**src/rtl/div_pkg.sv**
```systemverilog
`default_nettype none
// ============================================================================
// Module      : div_pkg
// Description : Shared widths, FSM encoding and the sign-magnitude helper for
//               the divider result BCD converter.
// Revision    : 1.0  initial release
// ============================================================================
package div_pkg;

    localparam int W          = 8;
    localparam int BCD_DIGITS = 3;
    localparam int BCD_W      = 4 * BCD_DIGITS;
    localparam int CNT_W      = 3;

    // Counter value during the eighth and final double-dabble step.
    localparam logic [CNT_W-1:0] CONV_LAST = 3'd7;

    typedef enum logic [1:0] {
        IDLE = 2'd0,
        CONV = 2'd1,
        DONE = 2'd2
    } state_t;

    // 0x80 maps to 128: the unsigned result is wide enough, so no overflow.
    function automatic logic [W-1:0] mag_of(input logic [W-1:0] v);
        return v[W-1] ? (~v + W'(1)) : v;
    endfunction

endpackage
`default_nettype wire

```
**src/rtl/bcd_dd_step.sv**
```systemverilog
`default_nettype none
// ============================================================================
// Module      : bcd_dd_step
// Description : One combinational double-dabble step (add-3 then shift-left).
// Revision    : 1.0  initial release
// ============================================================================
module bcd_dd_step
    import div_pkg::*;
(
    input  logic [BCD_W-1:0] bcd_i,
    input  logic [W-1:0]     mag_i,
    output logic [BCD_W-1:0] bcd_o,
    output logic [W-1:0]     mag_o
);

    logic [BCD_W-1:0]   adj;
    logic [BCD_W+W-1:0] shifted;

    for (genvar d = 0; d < BCD_DIGITS; d++) begin : g_digit
        assign adj[4*d +: 4] = (bcd_i[4*d +: 4] >= 4'd5) ? (bcd_i[4*d +: 4] + 4'd3)
                                                         : bcd_i[4*d +: 4];
    end

    // BCD and magnitude shift as one register so the magnitude MSB enters the BCD LSB.
    assign shifted = {adj, mag_i} << 1;
    assign bcd_o   = shifted[BCD_W+W-1:W];
    assign mag_o   = shifted[W-1:0];

endmodule
`default_nettype wire

```
**src/rtl/div_bcd_conv.sv**
```systemverilog
`default_nettype none
// ============================================================================
// Module      : div_bcd_conv
// Description : Converts a signed quotient/remainder pair into sign + 3-digit
//               BCD with an 8-step double-dabble FSM and valid/ready handshakes.
// Revision    : 1.0  initial release
// ============================================================================
module div_bcd_conv
    import div_pkg::*;
#(
    parameter int W = div_pkg::W
) (
    input  logic             clk,
    input  logic             rst,
    input  logic             in_valid,
    output logic             in_ready,
    input  logic [W-1:0]     q,
    input  logic [W-1:0]     r,
    output logic             out_valid,
    input  logic             out_ready,
    output logic             q_sign,
    output logic [BCD_W-1:0] q_bcd,
    output logic             r_sign,
    output logic [BCD_W-1:0] r_bcd
);

    state_t           state_q, state_d;
    logic [CNT_W-1:0] cnt_q, cnt_d;
    logic [W-1:0]     q_mag_q, q_mag_d, r_mag_q, r_mag_d;
    logic [BCD_W-1:0] q_acc_q, q_acc_d, r_acc_q, r_acc_d;
    logic             q_neg_q, q_neg_d, r_neg_q, r_neg_d;
    logic             q_sign_q, q_sign_d, r_sign_q, r_sign_d;
    logic [BCD_W-1:0] q_bcd_q, q_bcd_d, r_bcd_q, r_bcd_d;

    logic [BCD_W-1:0] q_acc_nx, r_acc_nx;
    logic [W-1:0]     q_mag_nx, r_mag_nx;

    bcd_dd_step u_q_step (
        .bcd_i (q_acc_q),
        .mag_i (q_mag_q),
        .bcd_o (q_acc_nx),
        .mag_o (q_mag_nx)
    );

    bcd_dd_step u_r_step (
        .bcd_i (r_acc_q),
        .mag_i (r_mag_q),
        .bcd_o (r_acc_nx),
        .mag_o (r_mag_nx)
    );

    always_comb begin
        state_d   = state_q;
        cnt_d     = cnt_q;
        q_mag_d   = q_mag_q;
        r_mag_d   = r_mag_q;
        q_acc_d   = q_acc_q;
        r_acc_d   = r_acc_q;
        q_neg_d   = q_neg_q;
        r_neg_d   = r_neg_q;
        q_sign_d  = q_sign_q;
        r_sign_d  = r_sign_q;
        q_bcd_d   = q_bcd_q;
        r_bcd_d   = r_bcd_q;
        in_ready  = (state_q == IDLE) && !rst;
        out_valid = (state_q == DONE);

        case (state_q)
            IDLE: begin
                if (in_valid && in_ready) begin
                    q_neg_d = q[W-1];
                    r_neg_d = r[W-1];
                    q_mag_d = mag_of(q);
                    r_mag_d = mag_of(r);
                    q_acc_d = '0;
                    r_acc_d = '0;
                    cnt_d   = '0;
                    state_d = CONV;
                end
            end
            CONV: begin
                q_acc_d = q_acc_nx;
                r_acc_d = r_acc_nx;
                q_mag_d = q_mag_nx;
                r_mag_d = r_mag_nx;
                cnt_d   = cnt_q + 3'd1;
                // Output ports only change here, so they hold the previous result during CONV.
                if (cnt_q == CONV_LAST) begin
                    q_sign_d = q_neg_q;
                    r_sign_d = r_neg_q;
                    q_bcd_d  = q_acc_nx;
                    r_bcd_d  = r_acc_nx;
                    state_d  = DONE;
                end
            end
            DONE: begin
                if (out_ready) begin
                    state_d = IDLE;
                end
            end
            default: state_d = IDLE;
        endcase
    end

    always_ff @(posedge clk) begin
        if (rst) begin
            state_q  <= IDLE;
            cnt_q    <= '0;
            q_mag_q  <= '0;
            r_mag_q  <= '0;
            q_acc_q  <= '0;
            r_acc_q  <= '0;
            q_neg_q  <= 1'b0;
            r_neg_q  <= 1'b0;
            q_sign_q <= 1'b0;
            r_sign_q <= 1'b0;
            q_bcd_q  <= '0;
            r_bcd_q  <= '0;
        end else begin
            state_q  <= state_d;
            cnt_q    <= cnt_d;
            q_mag_q  <= q_mag_d;
            r_mag_q  <= r_mag_d;
            q_acc_q  <= q_acc_d;
            r_acc_q  <= r_acc_d;
            q_neg_q  <= q_neg_d;
            r_neg_q  <= r_neg_d;
            q_sign_q <= q_sign_d;
            r_sign_q <= r_sign_d;
            q_bcd_q  <= q_bcd_d;
            r_bcd_q  <= r_bcd_d;
        end
    end

    assign q_sign = q_sign_q;
    assign r_sign = r_sign_q;
    assign q_bcd  = q_bcd_q;
    assign r_bcd  = r_bcd_q;

endmodule
`default_nettype wire

```
**config.mk**
```make
export PLATFORM = asap7
export DESIGN_NAME = div_bcd_conv
export DESIGN_NICKNAME = d
export VERILOG_FILES = /design/src/rtl/div_pkg.sv /design/src/rtl/bcd_dd_step.sv /design/src/rtl/div_bcd_conv.sv
export SDC_FILE = /design/constraint.sdc
export NUM_CORES = 1
export LEC_CHECK = 0
export ABC_AREA = 1
export BUFFER_PORTS_ARGS = -buffer_cell BUFx4_ASAP7_75t_R
export CORE_AREA = 2 2 12.9 13.1
export CORNER = TC
export DETAILED_ROUTE_END_ITERATION = 6
export DIE_AREA = 0 0 14.9 15.1
export PLACE_DENSITY = 0.74
export SYNTH_ARGS = -nofsm -noshare
export SYNTH_HDL_FRONTEND = slang
export SYNTH_HIERARCHICAL = 1
export SYNTH_MINIMUM_KEEP_SIZE = 0
export SYNTH_SLANG_ARGS = --single-unit
```
**constraint.sdc**
```tcl
# times in ps, capacitances in fF
create_clock -name clk -period 610 [get_ports clk]
set_input_delay 30.5 -clock clk [delete_from_list [all_inputs] [get_ports clk]]
set_output_delay 30.5 -clock clk [all_outputs]
set_load 2 [all_outputs]
```
== Yosys cells after proc, flatten, opt, wreduce, memory -nomap -nowiden ==
Index checks and enable logic that the tools add are counted.

* Logic and storage cells: 65
* Register bits after elaboration: 73

* Add/subtract/negate cells: 9
* Equal/unequal tests: 6
* Order comparisons: 6
* Reduce and logical (&&, ||, !) cells: 9
* Multiplexer cells: 21
* Bitwise operators: 2

{| class="wikitable"
|+ Operator list
! kind !! number
|-
| $pmux 12 s2 || 2
|-
| $mux 8 || 4
|-
| $pmux 8 s2 || 2
|-
| $ge 4x3->1 const B || 6
|-
| $add 4x2->4 const B || 4
|-
| $add 8x1->8 const B || 2
|-
| $mux 4 || 4
|-
| $not 8->8 || 2
|-
| $mux 12 || 1
|-
| $mux 3 || 3
|-
| $add 3x2->3 const B || 2
|-
| $mux 2 || 3
|-
| $pmux 2 s3 || 1
|-
| $pmux 3 s2 || 1
|-
| $reduce_and 2->1 || 3
|-
| $ne 2x1->1 const B || 2
|-
| $add 3x1->3 const B || 1
|-
| $eq 3x3->1 const B || 1
|-
| $reduce_and 3->1 || 1
|-
| $eq 2x1->1 const B || 1
|-
| $eq 2x2->1 const B || 1
|-
| $logic_and 1x1->1 || 2
|-
| $logic_not 2->1 || 1
|-
| $ne 2x2->1 const B || 1
|-
| other kinds (2) || 2
|}

== Longest topological paths before layout ==
Gate-level depths: netlist of run 1.

* Word-level depth: 5
* Depth in mapped cells: 7

== Cells and area by module ==
Netlist of run 1, hierarchy kept.

{| class="wikitable"
|+ By module, submodules not included
! module !! instances !! cells an instance !! seq. area each (sq um) !! area each (sq um)
|-
| div_bcd_conv || 1 || 423 || 21.287 || 52.328
|-
| bcd_dd_step || 2 || 56 || 0.000 || 5.613
|}

== Worst setup path after synthesis of run 1 ==
Ideal clock, no wire load.

* Path kind: reg2reg
* From: reg state_q[1]
* To: reg q_mag_q[2]
* Cell stages (with the launch flop): 8
* Data required time: 589.3 ps
* Period minus slack after synthesis: 241.3 ps
* Data arrival time: 220.6 ps
* Path slack: 368.7 ps
* Path buffers: 1
* Cell sequence: DFFHQNx1 > NAND2x1 > AOI21x1 > NOR2x2 > INVx3 > BUFx6f > AO21x1 > AOI21x1

* Longest elaborated chain between the ends: 5
* Elaborated cells between the ends (all ways): 8
* Classes of those cells: eq/ne: 2; mux: 1; reduce/logical: 5

{| class="wikitable"
|+ RTL lines
! element !! RTL line !! text
|-
| start: declaration || div_bcd_conv.sv:27 || <nowiki>state_t state_q, state_d;</nowiki>
|-
| start signal: assignment || div_bcd_conv.sv:120 || <nowiki>state_q <= state_d;</nowiki>
|-
| $logic_not 2->1 || div_bcd_conv.sv:65, div_bcd_conv.sv:68 ||
|-
| $logic_and 1x1->1 || div_bcd_conv.sv:65 || <nowiki>in_ready = (state_q == IDLE) && !rst;</nowiki>
|-
| $logic_and 1x1->1 || div_bcd_conv.sv:70 || <nowiki>if (in_valid && in_ready) begin</nowiki>
|-
| $ne 2x1->1 (no source line) || -- ||
|-
| $reduce_and 2->1 (no source line) || -- ||
|-
| end signal: assignment || div_bcd_conv.sv:122 || <nowiki>q_mag_q <= q_mag_d;</nowiki>
|-
| end: declaration || div_bcd_conv.sv:29 || <nowiki>logic [W-1:0] q_mag_q, q_mag_d, r_mag_q, r_mag_d;</nowiki>
|}

Parallel ways exist; a longest one is shown, timed or not.
A chain may end at the register's enable or synchronous reset.

== Worst setup path after layout of run 1 ==
* From: reg cnt_q[0]
* To: reg q_sign_q (netlist: q_sign)

* Longest elaborated chain between the ends: 2

{| class="wikitable"
|+ RTL lines
! element !! RTL line !! text
|-
| start: declaration || div_bcd_conv.sv:28 || <nowiki>logic [CNT_W-1:0] cnt_q, cnt_d;</nowiki>
|-
| start signal: assignment || div_bcd_conv.sv:121 || <nowiki>cnt_q <= cnt_d;</nowiki>
|-
| $eq 3x3->1 || div_bcd_conv.sv:88 || <nowiki>if (cnt_q == CONV_LAST) begin</nowiki>
|-
| $reduce_and 2->1 (no source line) || -- ||
|-
| end signal: assignment || div_bcd_conv.sv:128 || <nowiki>q_sign_q <= q_sign_d;</nowiki>
|-
| end: declaration || div_bcd_conv.sv:32 || <nowiki>logic q_sign_q, q_sign_d, r_sign_q, r_sign_d;</nowiki>
|}

No other way between the ends.

==> impl_metrics.toml, run 1 <==
[yosys]
synth_top_area_cell = "DFFHQNx1"
syn-num-nets = 555
avgSynthCellArea_sq_um = 0.119
synth_compound_area_share_pct = 28.7
synth_cell_types = 27
synth.top_cell.area_share_pct = 33.5
ys_ff_latch = 73
synth_top_cells_by_area = "DFFHQNx1 33%, INVx1 7.0%, NOR2x1 6.3%"
synth_xor_area_share_pct = 2.87
syn_area_sq_um = 63.6
synth_comb_area_leader = "compound AO/OA/AOI/OAI gates"
seq_area_frac_synth_pct = 33.5
synth_adder_area_share_pct = 0
yosys.area_share.simple_pct = 20.9
synth_warnings = 34
synthCells = 535

[layout]
register_area_sq_um = 21.3
syn_to_final_growth_pct = 7.02
layout-drive-gt1-share_pct = 27.5
num-fill-cells = 623
fin_nets = 567
diodes = 0
multi_input_area_sq_um = 33.3
final_util_pct = 58.3

[grt]
grt_pass1_wl_um = 1800
grt_usage_pct = 5.93
grt_pass1_vias = 3856
grt_max_degree = 42
gr-total-overflow = 0

[cts]
cts_max_level = 3
root_buffer = "BUFx4"
cts_tree = "built"
cts-hold-fix-buffers = 0
clkLatencyLatePin_ps = 63
cts_buffers = 9
clkSinkCount = 73
postCtsSetupBuffers = 0
clkSlewWorstSetupHoldPaths_ps = 22
clock_path_buffers = 2
post_cts_resized = 0

[floorplan]
initial_utilization_pct = 54.5
dieArea_sq_um = 225
die_h_um = 15.1
placeableCoreArea_sq_um = 117
boundaryPins = 48
placementRows = 40
fp.dieW_um = 14.9

[job]
cap_violations = 0

[worst_setup_path]
worstPathCellList = "NOR2x1, NAND2x1, NOR2x2, NAND2x1, OA211x2"
crit_type = "reg -> reg"
crit_path_frequent_cell = "NAND2x1"
cp_num_cells = 5
arrival_ps = 428
crit_family = "simple AND/OR/NAND/NOR gates"
critical_path_buf_inv_count = 0
slowest_stage = "NOR2x2"
cp_max_fo = 29
ff2ff_path_depth = 5
start_kind = "flop"
critPathRequiredTime_ps = 659
cpPeakStageDelay_ps = 96
endpoint_kind = "flop"

[sta]
max_freq_mhz = 2640
setup_viol = 0
fin_ws_ps = 231
whs_ps = 15.4
hold_violations = 0
finalCriticalPeriod_ps = 379
tns_ps = 0
slew_violations = 0
worst_pin_slew_ps = 212
min_period_over_period_pct = 62.1
rsz0062_at_grt = "false"
skew_ps = 4.15
maxSlewHeadroom_pct = 33.9

[routing]
via_count = 4082
firstDrtPassIters = 2
post_drt_wl_per_cell_um = 1.67
drt_iter0_markers = 66
routed_via_density = 6.48
detail-route-antenna-nets = 0
totalWireLength_um = 1050
drc_errors = 0

[power_and_ir_drop]
vdd_ir_drop_max_mv = 1.90
power_density_nw_per_um2 = 4000
p_leak_nw = 63.1

[run_status]
status = "finished, final reports clean"

[hold_path]
hold_depth = 4
hold_class = "in -> reg"

[placed_design]
gp_congestion = 0.544
dp_slack_ps = 234
io_buffer_count = 47
dp_hpwl_um = 765
[per-layer routing]
layer	track usage (%)	vias up	routed length [um]
M7	0	-	0
M1	-	1725	-
M5	1.63	0	23
M4	2.45	34	70
M3	11.9	153	528
M2	12.8	2170	429
M6	0	0	0
[per-stage QoR]
stage                     instance area (sq um)  std cells  power [mW]
final                                      68.0        630       0.272
after global placement                     66.6        616       0.196
after CTS                                  68.0        630       0.274
after floorplan                            63.6        535       0.195
after global routing                       68.0        630       0.280
after detailed placement                   66.6        616       0.196
[cell usage after synthesis]
library cell / instances
INVx2: 1
AND3x1: 9
NOR2x1: 46
BUFx4f: 1
INVx1: 101
OA211x2: 29
BUFx6f: 8
AOI211x1: 12
AOI22x1: 24
AOI21x1: 29
XOR2x1: 4
XOR2x2: 5
OR3x1: 33
NOR2x2: 7
DFFHQNx1: 73
OAI21x1: 25
AO21x1: 17
TIELOx1: 2
BUFx3: 6
INVx3: 1
INVx4: 1
OA21x2: 13
NAND2x1: 23
OAI22x1: 1
BUFx2: 33
XNOR2x2: 2
AND2x2: 29
[registers in the layout (all words and copies together), names as in the netlist]
register  cells
q_acc_q      12
q_bcd        12
r_acc_q      12
r_bcd        12
q_mag_q       8
r_mag_q       8
cnt_q         3
state_q       2
q_neg_q       1
q_sign        1
r_neg_q       1
r_sign        1
[layout by cell type, fill, tap and decap left out, types with 3 or more instances in the layout]
master / synthesis / routed
AND2x2: 29 / 29
AOI22x1: 24 / 24
NOR2x1: 46 / 46
NAND2x1: 23 / 23
AOI21x1: 29 / 29
OA211x2: 29 / 29
BUFx2: 33 / 3
INVx1: 101 / 101
OAI21x1: 25 / 25
NOR2x2: 7 / 7
DFFHQNx1: 73 / 73
BUFx4: 0 / 56
AND3x1: 9 / 9
XOR2x1: 4 / 4
OR3x1: 33 / 33
OA21x2: 13 / 13
XOR2x2: 5 / 5
AOI211x1: 12 / 12
AO21x1: 17 / 17
[worst reg2reg max path: cells and delay by family (launching register included)]
kind / cells / stage delay [ps]
AOI/OAI and AO/OA: 1 / 31
DFF: 1 / 70
and+or+nand+nor: 4 / 264
[final timing paths]
path	startpoint	to	slack, ps
min	out_ready	state_q[1]	15
min reg2reg	q_neg_q	q_neg_q	56
max reg2reg	cnt_q[0]	q_sign	231
max	cnt_q[0]	q_sign	231
[logic make-up (layout without fill, tap and decap cells)]
family	count (synthesis)	in the layout
other cells	2	2
buf+inv	152	167
simple gates	147	147
compound gates	150	150
flops	73	73
xor+xnor	11	11
[cell type report]
type                    instances  share of cell area [%]
repair buffers                 49                    7.31
clock buffers                  14                    2.02
multi-input cells             308                    49.0
flip-flops and latches         73                    31.3
well taps                      80                    3.43
inverters                     104                    6.82
tie cells                       2                   0.129
[power by group]
| group | total, mW | switching [mW] | internal [mW] |
|---|---|---|---|
| registers | 0.148 | 0.00202 | 0.146 |
| clock network | 0.0818 | 0.0446 | 0.0373 |
| logic | 0.0423 | 0.0250 | 0.0172 |
| total | 0.272 | 0.0716 | 0.200 |
Note: power is estimated with default switching activity, not from simulation.
==> inputs of run 2 (changes only) <==
Settings changed: CORE_AREA 2 2 12.9 13.1 to 2 2 13 13.2, DIE_AREA 0 0 14.9 15.1 to 0 0 15 15.2, PLACE_DENSITY 0.74 to 0.76.
Clock period 610 ps to 330 ps, I/O delays scaled along.
==> impl_metrics.toml, run 2 (synthesized netlist as in run 1, its figures left out) <==
[sta]
worst_pin_slew_ps = 137
whs_ps = 5.13
max_freq_mhz = 3180
finalCriticalPeriod_ps = 314
rsz0062_at_grt = "false"
fin_ws_ps = 15.8
maxSlewHeadroom_pct = 57.2
setup_viol = 0
skew_ps = 3.77
slew_violations = 0
hold_violations = 0
tns_ps = 0
min_period_over_period_pct = 95.2

[floorplan]
placementRows = 40
dieArea_sq_um = 228
die_h_um = 15.2
initial_utilization_pct = 53.9
placeableCoreArea_sq_um = 118
boundaryPins = 48
fp.dieW_um = 15

[worst_setup_path]
r2r_end = "r_sign"
rrSetupSlack_ps = 16
ff2ff_path_depth = 6
r2r_start = "state_q[1]"
crit_path_start = "state_q[1]"
start_kind = "flop"
critPathRequiredTime_ps = 380
arrival_ps = 365
cp_max_fo = 37
crit_type = "reg -> reg"
endpoint = "r_sign"
endpoint_kind = "flop"

[layout]
fin_area_sq_um = 69.3
final_cells = 640
final_cell_mix = "101 x INVx1, 73 x DFFHQNx1, 56 x BUFx4, 46 x NOR2x1, 33 x OR3x1"
fin_nets = 576
mostFrequentLayoutCell = "INVx1"
diodes = 0
layout-drive-gt1-share_pct = 28.7
syn_to_final_growth_pct = 9.11

[run_status]
status = "finished, final reports clean"

[power_and_ir_drop]
internal_power_uw = 398
p_seq_share_pct = 50.7
clockPowerShare_pct = 33.8
power.switching_uw = 139
power_density_nw_per_um2 = 7750
vdd_ir_drop_max_mv = 3.58
switching_share_pct = 25.9
pwr-share-comb_pct = 15.5
p_leak_nw = 65.1

[grt]
grt_pass1_vias = 3908
grt_pass1_wl_um = 1790
gr-total-overflow = 0
grt_max_degree = 38
grt_usage_pct = 5.78

[routing]
totalWireLength_um = 1070
detail-route-antenna-nets = 0
wl_m4_um = 93
drt_iter0_markers = 73
via_count = 4176
wl_m3_um = 530
drc_errors = 0
post_drt_wl_per_cell_um = 1.67
routed_via_density = 6.53
firstDrtPassIters = 2
highest_layer = "M5"
wl_m2_um = 423

[cts]
cts_tree = "built"
root_buffer = "BUFx4"
clkSinkCount = 73
clock_path_buffers = 2
postCtsSetupBuffers = 0
clkSlewWorstSetupHoldPaths_ps = 23
cts_max_level = 3
clkLatencyLatePin_ps = 62
cts_buffers = 9

[job]
cap_violations = 0

[placed_design]
dp_slack_ps = 1.59
gp_congestion = 0.523
dp_cells = 623
place_area_sq_um = 67.4
io_buffer_count = 47
dp_hpwl_um = 786

[hold_path]
hold_class = "in -> reg"
min_from = "q[0]"
run 2: worst max-delay path: stages, from the launching register on:
cell	delay [ps]
DFFHQNx1	78
INVx2	44
NOR2x2	25
INVx4	43
NOR2x2	52
NAND2x1	21
OA211x2	29
run 2: layout make-up:
type	instances	area [sq um]
Fill cell	639	48.5
Inverter	104	4.64
Tap cell	80	2.33
Sequential cell	73	21.3
Clock buffer	14	1.68
Clock inverter	1	0.0729
Multi-Input combinational cell	309	33.5
Tie cell	2	0.0875
Timing Repair Buffer	57	5.77
run 2: repair_timing:
action                                 CTS  global route
setup endpoints to repair                0            27
hold buffers                             1             0
endpoints found under the hold margin    1             0
resized for setup                        0             1
run 2: worst min-delay path by stage:
stage / end / slack [ps] / cells past startpoint
6_report: q_mag_q[0] / 5 / 3
5_1_grt: q_mag_q[0] / 0.5 / 3
4_1_cts: q_mag_q[0] / 3 / 3
3_5_place_dp: q_neg_q / 55 / 1
3_3_place_gp: r_neg_q / 55 / 1
2_1_floorplan: q_mag_q[5] / 44 / 4
run 2: power groups by stage:
stage | Sequential [mW] | Clock [mW] | Combinational (mW)
4_1_cts | 0.273 | 0.184 | 0.0831
3_5_place_dp | 0.284 | 0 | 0.0828
6_report | 0.273 | 0.182 | 0.0831
2_1_floorplan | 0.284 | 0 | 0.0760
5_1_grt | 0.273 | 0.193 | 0.0874
3_3_place_gp | 0.284 | 0 | 0.0820
run 2: per-layer routing:
layer  global-route usage [%]  up-vias
M2                       12.4     2228
M1                          -     1745
M3                       11.7      171
M4                       2.25       32
M7                          0        -
M5                       1.69        0
M6                          0        0
run 2: per-stage QoR:
step                util (%)  power, mW
finish                  58.9      0.538
detailed placement      57.2      0.367
floorplan                  -      0.360
global route            58.9      0.553
CTS                     58.7      0.540
global placement        57.2      0.366
==> inputs of run 3 (changes only) <==
--- a/config.mk
+++ b/config.mk
@@ -9,7 +9,7 @@
 export BUFFER_PORTS_ARGS = -buffer_cell BUFx4_ASAP7_75t_R
-export CORE_AREA = 2 2 13 13.2
+export CORE_AREA = 2 2 15.1 11.4
 export CORNER = TC
 export DETAILED_ROUTE_END_ITERATION = 6
-export DIE_AREA = 0 0 15 15.2
-export PLACE_DENSITY = 0.76
+export DIE_AREA = 0 0 17.1 13.4
+export PLACE_DENSITY = 0.75
 export SYNTH_ARGS = -nofsm -noshare
--- a/constraint.sdc
+++ b/constraint.sdc
@@ -4,2 +4,2 @@
 set_output_delay 16.5 -clock clk [all_outputs]
-set_load 2 [all_outputs]
+set_load 0.5 [all_outputs]
==> impl_metrics.toml, run 3 (synthesized netlist as in run 1, its figures left out) <==
[cts]
cts_buffers = 9
clkSinkCount = 73
postCtsSetupBuffers = 0
cts_tree = "built"
clkLatencyLatePin_ps = 63
cts_max_level = 3
clkSlewWorstSetupHoldPaths_ps = 21
clock_path_buffers = 2
cts-hold-fix-buffers = 0
post_cts_resized = 0
root_buffer = "BUFx4"

[sta]
worst_pin_slew_ps = 144
finalCriticalPeriod_ps = 311
max_freq_mhz = 3210
setup_viol = 0
slew_violations = 0
hold_violations = 0
min_period_over_period_pct = 94.3
skew_ps = 4.37
maxSlewHeadroom_pct = 55.1
rsz0062_at_grt = "false"
tns_ps = 0
fin_ws_ps = 18.7

[hold_path]
hold_class = "in -> reg"

[routing]
post_drt_wl_per_cell_um = 1.78
via_count = 4270
detail-route-antenna-nets = 0
wl_m3_um = 522
drc_errors = 0
totalWireLength_um = 1120
wl_m2_um = 481
wl_m4_um = 76
highest_layer = "M5"
firstDrtPassIters = 4
routed_via_density = 6.82
drt_iter0_markers = 54

[worst_setup_path]
start_kind = "flop"
critical_path_buf_inv_count = 2
crit_family = "simple AND/OR/NAND/NOR gates"
crit_path_frequent_cell = "NOR2x2"
slowest_stage = "DFFHQNx1"
critPathRequiredTime_ps = 381
arrival_ps = 363
cp_max_fo = 29
cpPeakStageDelay_ps = 77
endpoint_kind = "flop"
crit_type = "reg -> reg"
worstPathCellList = "INVx2, NOR2x2, INVx4, NOR2x2, NAND2x1, OA211x2"

[grt]
grt_usage_pct = 5.95
grt_pass1_vias = 3983
grt_max_degree = 38
gr-total-overflow = 0
grt_pass1_wl_um = 1830

[placed_design]
dp_slack_ps = 21.9
io_buffer_count = 47
gp_congestion = 0.531
dp_hpwl_um = 813
place_area_sq_um = 67.1

[layout]
register_area_sq_um = 21.3
final_cell_mix = "101 x INVx1, 73 x DFFHQNx1, 56 x BUFx4, 46 x NOR2x1, 33 x OR3x1"
diodes = 0
num-fill-cells = 597
mostFrequentLayoutCell = "INVx1"
multi_input_area_sq_um = 33.3
syn_to_final_growth_pct = 8.58
layout-drive-gt1-share_pct = 28.5
fin_area_sq_um = 69.0
fin_nets = 574

[floorplan]
placeableCoreArea_sq_um = 119
initial_utilization_pct = 53.2
placementRows = 34
boundaryPins = 48
dieArea_sq_um = 229
die_h_um = 13.4
fp.dieW_um = 17.1

[power_and_ir_drop]
vdd_ir_drop_max_mv = 2.96
power_density_nw_per_um2 = 8010
p_leak_nw = 65.4

[job]
cap_violations = 0

[run_status]
status = "finished, final reports clean"
[run 3: worst paths after layout]
check	from	end	slack [ps]	cells past startpoint
max	state_q[1]	q_sign	19	6
max reg2reg	state_q[1]	q_sign	19	6
min	out_ready	state_q[1]	4	4
min reg2reg	r_neg_q	r_neg_q	55	1
[run 3: area by class of cell]
type                    instances  area share, %
tie cells                       2          0.127
clock buffers                  15           2.79
inverters                     104           6.72
well taps                      68           2.87
flip-flops and latches         73           30.8
multi-input cells             308           48.3
repair buffers                 56           8.35
[run 3: power by group]
group | switching [mW] | internal (mW) | total (mW) | leakage (nW)
clock | 0.0891 | 0.108 | 0.197 | 2.51
sequential | 0.00280 | 0.270 | 0.272 | 16.1
combinational | 0.0486 | 0.0347 | 0.0834 | 46.8
total | 0.140 | 0.412 | 0.553 | 65.4
[run 3: tightest hold or removal path, cell delays in order]
cell and delay [ps]:
BUFx4 19, INVx1 7, AO21x1 19, AND2x2 18
[run 3: per-layer routing]
metal  track usage, %  up-vias
M2               13.6     2298
M3               11.6      188
M1                  -     1742
M7                  0        -
M5               1.76        0
M4               1.91       42
M6                  0        0
[run 3: metrics by stage]
step,util (%),std cells,hold WS (ps),power [mW]
3_3_place_gp,56.2,611,55.3,0.366
2_1_floorplan,-,535,44.2,0.359
6_report,57.8,626,3.87,0.553
4_1_cts,57.8,626,2.01,0.555
3_5_place_dp,56.2,611,56.2,0.367
5_1_grt,57.8,626,1.13,0.567
